`src/rtl/dmem_ctrl_pkg.sv`:
```
// dmem_ctrl_pkg: shared constants and FSM state encoding for the data-memory
// controller that sits behind the store buffer.
//
// Optional feature macro: DMEM_CTRL_LD_FLUSH_EN adds the LD_DROP state used to
// absorb read data belonging to a flushed load.
package dmem_ctrl_pkg;

    localparam int RV32_ADDR_WIDTH = 32;
    localparam int RV32_DATA_WIDTH = 32;
    localparam int ROB_TAG_WIDTH   = 6;

    typedef enum logic [2:0] {
        DMEM_ST_IDLE    = 3'd0,
        DMEM_ST_ST_REQ  = 3'd1,
        DMEM_ST_LD_REQ  = 3'd2,
        DMEM_ST_LD_WAIT = 3'd3
`ifdef DMEM_CTRL_LD_FLUSH_EN
        ,
        DMEM_ST_LD_DROP = 3'd4
`endif
    } dmem_state_e;

endpackage

```
`src/rtl/dmem_ctrl.sv`:
```
// dmem_ctrl: single-port data-memory controller.
// Serialises retiring committed stores and load misses onto one req/gnt memory
// port, returns load data tagged with the ROB tag, and drives the occupy
// back-pressure that gates store-buffer retirement. Exactly one memory
// transaction is outstanding at any time; a store blocks loads until its write
// is granted, which keeps read-after-write order.
//
// Ports:
//   clk, rst_n                 clock, synchronous active-low reset
//   i_ret_st/_addr/_data       retiring store (already gated by o_dmem_occupy)
//   o_dmem_occupy              controller cannot take a store this cycle
//   i_ld_req/_addr/_tag        load request, accepted when o_ld_rdy
//   o_ld_rdy                   load acceptance
//   o_ld_done/_tag/_data       one-cycle completion pulse with tag and data
//   o_mem_req/_we/_addr/_wdata memory request, held until i_mem_gnt
//   i_mem_gnt                  request accepted (write complete at gnt)
//   i_mem_rvld/_rdata          read data return
//   i_flush                    pipeline flush (only with DMEM_CTRL_LD_FLUSH_EN)
//
// Optional feature macro: DMEM_CTRL_LD_FLUSH_EN enables load flushing; without
// it every accepted load completes.
module dmem_ctrl
    import dmem_ctrl_pkg::*;
#(
    parameter int ADDR_W = RV32_ADDR_WIDTH,
    parameter int DATA_W = RV32_DATA_WIDTH,
    parameter int TAG_W  = ROB_TAG_WIDTH
) (
    input  logic              clk,
    input  logic              rst_n,
    input  logic              i_ret_st,
    input  logic [ADDR_W-1:0] i_ret_st_addr,
    input  logic [DATA_W-1:0] i_ret_st_data,
    output logic              o_dmem_occupy,
    input  logic              i_ld_req,
    input  logic [ADDR_W-1:0] i_ld_addr,
    input  logic [TAG_W-1:0]  i_ld_tag,
    output logic              o_ld_rdy,
    output logic              o_ld_done,
    output logic [TAG_W-1:0]  o_ld_tag,
    output logic [DATA_W-1:0] o_ld_data,
`ifdef DMEM_CTRL_LD_FLUSH_EN
    input  logic              i_flush,
`endif
    output logic              o_mem_req,
    output logic              o_mem_we,
    output logic [ADDR_W-1:0] o_mem_addr,
    output logic [DATA_W-1:0] o_mem_wdata,
    input  logic              i_mem_gnt,
    input  logic              i_mem_rvld,
    input  logic [DATA_W-1:0] i_mem_rdata
);

    dmem_state_e       state;
    dmem_state_e       state_nxt;
    logic [ADDR_W-1:0] addr_q;
    logic [DATA_W-1:0] wdata_q;
    logic [TAG_W-1:0]  tag_q;
    logic              ld_take;
    logic              st_take;
    logic              rd_capture;
    logic              rd_phase;
    logic              flush;

`ifdef DMEM_CTRL_LD_FLUSH_EN
    assign flush = i_flush;
`else
    assign flush = 1'b0;
`endif

    // Occupy is built without i_ret_st so the store buffer can gate retirement
    // on it without forming a combinational loop.
    assign o_dmem_occupy = !rst_n || (state != DMEM_ST_IDLE) || i_ld_req;
    assign o_ld_rdy      = (state == DMEM_ST_IDLE) && !flush;
    assign o_mem_req     = (state == DMEM_ST_ST_REQ) || (state == DMEM_ST_LD_REQ);
    assign o_mem_we      = (state == DMEM_ST_ST_REQ);
    assign o_mem_addr    = addr_q;
    assign o_mem_wdata   = wdata_q;

    always_comb begin
        state_nxt  = state;
        ld_take    = 1'b0;
        st_take    = 1'b0;
        rd_capture = 1'b0;
        rd_phase   = 1'b0;
        case (state)
            DMEM_ST_IDLE: begin
                // Loads win same-cycle contention with a retiring store.
                if (i_ld_req && !flush) begin
                    ld_take   = 1'b1;
                    state_nxt = DMEM_ST_LD_REQ;
                end else if (i_ret_st && !i_ld_req) begin
                    st_take   = 1'b1;
                    state_nxt = DMEM_ST_ST_REQ;
                end
            end
            DMEM_ST_ST_REQ: begin
                if (i_mem_gnt) state_nxt = DMEM_ST_IDLE;
            end
            DMEM_ST_LD_REQ: begin
                if (i_mem_gnt) begin
`ifdef DMEM_CTRL_LD_FLUSH_EN
                    state_nxt = flush ? DMEM_ST_LD_DROP : DMEM_ST_LD_WAIT;
`else
                    state_nxt = DMEM_ST_LD_WAIT;
`endif
                end else if (flush) begin
                    state_nxt = DMEM_ST_IDLE;
                end
            end
            DMEM_ST_LD_WAIT: begin
                rd_phase = 1'b1;
                if (i_mem_rvld) begin
                    rd_capture = !flush;
                    state_nxt  = DMEM_ST_IDLE;
                end else if (flush) begin
`ifdef DMEM_CTRL_LD_FLUSH_EN
                    state_nxt = DMEM_ST_LD_DROP;
`endif
                end
            end
`ifdef DMEM_CTRL_LD_FLUSH_EN
            DMEM_ST_LD_DROP: begin
                // Read already granted; swallow its data silently.
                rd_phase = 1'b1;
                if (i_mem_rvld) state_nxt = DMEM_ST_IDLE;
            end
`endif
            default: state_nxt = DMEM_ST_IDLE;
        endcase
    end

    always_ff @(posedge clk) begin
        if (!rst_n) begin
            state     <= DMEM_ST_IDLE;
            addr_q    <= '0;
            wdata_q   <= '0;
            tag_q     <= '0;
            o_ld_done <= 1'b0;
            o_ld_tag  <= '0;
            o_ld_data <= '0;
        end else begin
            state     <= state_nxt;
            o_ld_done <= rd_capture;
            if (ld_take) begin
                addr_q <= i_ld_addr;
                tag_q  <= i_ld_tag;
            end else if (st_take) begin
                addr_q  <= i_ret_st_addr;
                wdata_q <= i_ret_st_data;
            end
            if (rd_capture) begin
                o_ld_data <= i_mem_rdata;
                o_ld_tag  <= tag_q;
            end
        end
    end

    always @(posedge clk) begin
        if (rst_n) begin
            assert (!(i_ret_st && o_dmem_occupy))
                else $error("dmem_ctrl: store retired while occupy was high");
            assert (!i_mem_rvld || rd_phase)
                else $error("dmem_ctrl: read data returned with no read outstanding");
        end
    end

endmodule

```
`config.mk`:
```
export PLATFORM = ihp-sg13g2
export DESIGN_NAME = dmem_ctrl
export DESIGN_NICKNAME = d
export VERILOG_FILES = /design/src/rtl/dmem_ctrl_pkg.sv /design/src/rtl/dmem_ctrl.sv
export SDC_FILE = /design/constraint.sdc
export NUM_CORES = 1
export LEC_CHECK = 0
export BUFFER_PORTS_ARGS = -buffer_cell sg13g2_buf_4
export CAP_MARGIN = 20
export CORE_MARGIN = 24
export CORE_UTILIZATION = 37
export CTS_CLUSTER_SIZE = 7
export DETAILED_ROUTE_END_ITERATION = 10
export GPL_TIMING_DRIVEN = 0
export PLACE_DENSITY = 0.66
export SLEW_MARGIN = 20
export SYNTH_ARGS = -nofsm -noshare
export SYNTH_HDL_FRONTEND = slang
export SYNTH_SLANG_ARGS = --single-unit
```
`constraint.sdc`:
```
create_clock -name clk -period 1.2 [get_ports clk]
set_input_delay 0.06 -clock clk [delete_from_list [all_inputs] [get_ports clk]]
set_output_delay 0.06 -clock clk [all_outputs]
set_load 0.03 [all_outputs]
```
# Word-level counts from Yosys, hierarchy flattened
# Index checks and enable logic that the tools add are counted.
# word_totals
register_bits,112
wordCells,41
# op_classes
n_eq_ne,7
mux,15
bitwise,1
reduce_logical,11
# op_table
cell,n
32-bit 2-to-1 mux,2
3-bit 2-to-1 mux,5
3-bit one-hot mux with 4 select lines,1
1-bit 2-to-1 mux,7
"3-bit by 2-bit == test with 1-bit output, second input constant",2
"2-bit != test, second input constant",2
4-bit AND reduction,1
"3-bit by 1-bit == test with 1-bit output, second input constant",1
3-bit logical NOT,1
1-bit logical OR,3
"3-bit by 2-bit != test with 1-bit output, second input constant",1
3-bit nonzero test,1
1-bit logical NOT,2
"2-bit by 1-bit != test with 1-bit output, second input constant",1
2-bit AND reduction,1
2-bit nonzero test,1
1-bit logical AND,1
1-bit inverter,1

# Logic depth before layout (Yosys ltp)
# logic_depth
word_depth,7
depth_mapped,8
mapped_depth_nobuf,4

# Worst setup path after synthesis
# No wires, ideal clock.
# synth_path
path_kind,flip-flop to flip-flop
from,register state[1]
to,register addr_q[22] (netlist: o_mem_addr[22])
arrival_time_ps,764
required_time_ps,1078
path_slack_ps,314
stages_incl_launch_ff,8
n_path_buf,3
synth_period_minus_slack_ps,886
path_cell_list,dfrbpq_1 > buf_4 > or2_1 > buf_2 > inv_2 > buf_2 > nand3_1 > nand3_1
# synth_via
elab_chain_cells,3
word_cells_on_any_way,5
cone_classes,3 x mux; 2 x reduce/logical
# synth_lines
item,line,source
"start, declared",dmem_ctrl.sv:54,dmem_state_e state;
"start signal, assigned",dmem_ctrl.sv:143,state <= state_nxt;
3-bit logical NOT (*),--,
named net o_ld_rdy,dmem_ctrl.sv:38,"output logic o_ld_rdy,"
1-bit 2-to-1 mux,dmem_ctrl.sv:86,case (state)
32-bit 2-to-1 mux or 2-bit nonzero test (tied branches),--,
"end signal, assigned",dmem_ctrl.sv:146,addr_q <= i_ld_addr;
"end signal, assigned",dmem_ctrl.sv:149,addr_q <= i_ret_st_addr;
"end, declared",dmem_ctrl.sv:56,logic [ADDR_W-1:0] addr_q;
# The timed path passes the listed nets; every way through them passes the cells marked *.
# A chain may end at the register's enable or synchronous reset.

# Final worst setup path
# layout_path
from,register state[0]
to,output o_dmem_occupy
# layout_via
elab_chain_cells,3
# layout_lines
item,line,source
3-bit nonzero test,dmem_ctrl.sv:73,assign o_dmem_occupy = !rst_n || (state != DMEM_ST_IDLE) || i_ld_req;
1-bit logical OR (2 in a row),dmem_ctrl.sv:73,
"end, declared",dmem_ctrl.sv:34,"output logic o_dmem_occupy,"
# No other way between the ends.

==> impl_metrics.tcl <==
set metrics [dict create \
    synth_area_leaders "dfrbpq_1 (55%), nand3_1 (9.4%), mux2_1 (7.0%)" \
    drcViolationCount 0 \
    yosysMostFrequentCell "dfrbpq_1" \
    wl_metal2_mm 17.4 \
    boundaryPins 247 \
    grt_pass1_wl_mm 48.9 \
    grt_max_degree 17 \
    hp-class "primary input to flip-flop" \
    hold_violations 0 \
    max_freq_ghz 0.850 \
    vias_per_cell 5.39 \
    cp-start-kind "flip-flop" \
    post_drt_wl_per_cell_um 30.5 \
    worstPathArrival_ns 1.12 \
    start_util 0.383 \
    yosysTopAreaCell "dfrbpq_1" \
    p_seq_frac 0.531 \
    leakagePower_nw 706 \
    grt_pass1_vias 6295 \
    cp_max_fo 5 \
    cp_num_buf_inv 6 \
    p_comb_frac 0.164 \
    core.rowCount 42 \
    synth_cell_types 24 \
    area_delta_synth_final_pct 76.2 \
    synth_area_um2 9910 \
    synthTopCellsByCount "dfrbpq_1 (111), nand3_1 (103), and2_1 (71)" \
    drtIter0Drc 311 \
    cp_slowest_cell "dfrbpq_2" \
    switching_share 0.188 \
    clkTransAtPathRegs_ns 0.03 \
    pwr-share-clk 0.305 \
    hpwlAfterDp_mm 25.0 \
    critPathTopFamily "buffers and inverters" \
    yosys_warnings 1 \
    timing.final.crit_share 0.981 \
    critical_path_class "flip-flop to primary output" \
    cts_buffers 17 \
    clk_latency_ns 0.30 \
    first_pass_iters 4 \
    port_buffers 244 \
    syn-instance-count 546 \
    end_kind "primary output" \
    via_count 5869 \
    nets 1230 \
    worst_slew_pin_slew_ns 0.221 \
    synth-seq-cells 111 \
    top_layer "Metal5" \
    post-synth-top-area-fraction 0.549 \
    detail-route-antenna-nets 0 \
    power_per_cell_area_nw_per_um2 573 \
    max_cap_viol_count 0 \
    drive_gt1_frac 0.294 \
    violations "max-fanout violations" \
    cp_slowest_stage_delay_ns 0.18 \
    root_buffer "buf_8" \
    setup_viol 0 \
    die_x_um 212 \
    drv_fanout 1 \
    route.metal4.wl_mm 2.23 \
    slew_headroom 0.912 \
    period_needed_ns 1.18 \
    routed-wl-metal3_mm 13.5 \
    antenna-diode-count 0 \
    place_ws_ns -0.331 \
    gr-total-overflow 0 \
    synth.avg_cell_area_um2 18.2 \
    coreArea_um2 25900 \
    die-area_um2 44800 \
    status "complete, but fails checks" \
    cts_tree "done" \
    clock-sinks 111 \
    path_cells "buf_8 > nor3_2 > buf_8 > buf_16 > buf_16 > buf_16 > nand2_2 > buf_8" \
    p_sw_mw 1.88 \
    synth_top_flop_cell "dfrbpq_1" \
    max-clock-path-buffers 2 \
    drv_slew 0 \
    htree_levels 4 \
    place_congestion 0.603 \
    clock_skew_ns 0.00429 \
    die_h_um 212 \
    track_usage 0.0978 \
    rsz0062_at_grt "true" \
    fin_ws_ns 0.0231 \
    yosysSeqAreaShare 0.549 \
    power_mw 10.0 \
    routed_wl_mm 33.2 \
    p_int_mw 8.12 \
    tap_cells 0 \
    critical_path_required_ns 1.14 \
    irDropWorstVdd_v 0.00666 \
    antenna_found_initial 0 \
    fillers 1210 \
]
## worst paths after layout
check,from,to,slack (ns),depth (start not counted)
worst max-delay path,state[0],o_dmem_occupy,0.02,8
worst max register to register,state[0],o_mem_addr[21],0.05,8
worst min register to register,tag_q[2],tag_q[2],0.31,2
worst min-delay path,i_mem_rdata[23],o_ld_data[23],0.03,3
## per-layer routing
| layer | GRT usage | up-vias |
|---|---|---|
| Metal5 | 0 | - |
| Metal4 | 0.0170 | 2 |
| Metal3 | 0.142 | 203 |
| Metal2 | 0.245 | 2674 |
| Metal1 | - | 2990 |
## tightest hold or removal path, delay by kind of cell
kind,cells,cell delay [ns]
mux,1,0.11
simple gates,1,0.07
buf+inv,1,0.06
## power by group through the flow
stage	registers, mW	clock network, mW	logic, mW
after CTS	5.30	3.13	1.61
after detailed placement	5.34	0	1.30
after global routing	5.32	3.23	1.75
after global placement	5.34	0	1.22
after floorplan	5.47	0	0.486
final	5.31	3.05	1.64
## stage by stage
stage	utilization	instances	instance area [um2]	hold slack [ns]	TNS, ns
6_report	0.674	1089	17500	0.0273	0
5_1_grt	0.674	1089	17500	0.000675	-0.0728
4_1_cts	0.669	1079	17300	0.000905	-0.0381
3_5_place_dp	0.565	954	14600	0.237	-9.56
3_3_place_gp	0.550	900	14300	0.236	0
2_1_floorplan	-	656	10700	0.169	0
## cells in the final DEF, fill, tap and decap left out, drive strengths merged, types with 3 or more instances in the layout
| cell | Yosys | routed |
|---|---|---|
| buf | 62 | 386 |
| mux2 | 38 | 38 |
| nand3 | 103 | 103 |
| a21oi | 38 | 38 |
| tiehi | 1 | 111 |
| nor2 | 5 | 5 |
| dfrbpq | 111 | 111 |
| nand2 | 3 | 3 |
| o21ai | 70 | 70 |
| dlygate4sd3 | 0 | 108 |
| nand4 | 32 | 32 |
| and2 | 71 | 71 |
| inv | 5 | 6 |
## layout make-up
type                       count  area [um2]  share of cell area
sequential                   111        5440               0.312
tie                          111         806              0.0461
clock inverter                 1        5.44            0.000312
clock buffer                  17         749              0.0429
buffer                        60         717              0.0410
timing repair buffer         417        5970               0.342
inverter                       5        29.0             0.00166
multi-input combinational    367        3750               0.215
## what timing repair did
| action | 4_1_cts | 5_1_grt |
|---|---|---|
| setup buffers | 2 | 10 |
| hold buffers | 105 | 3 |
| setup endpoints to repair | 73 | 52 |
| gates resized for setup | 31 | 14 |
| hold endpoints to repair | 73 | 3 |
| pin swaps | 2 | 12 |
| cloned | 0 | 0 |
## flip-flops by register name, indices dropped and copies added (netlist names)
register / count
o_mem_wdata: 32
o_ld_data: 32
tag_q: 6
o_ld_done: 1
o_mem_addr: 32
state: 2
o_ld_tag: 6
## cells by family (layout without fill, tap and decap cells)
family,count (synthesis),count (layout),share of synthesized area
buffers and inverters,67,500,0.0729
and+or+nand+nor,218,218,0.205
xor gates and xnor gates,1,1,0.00146
DFF,111,111,0.549
muxes,38,38,0.0696
AOI/OAI and AO/OA,110,110,0.101
other,1,111,0.000732
Power figures use the tool's default switching activity.
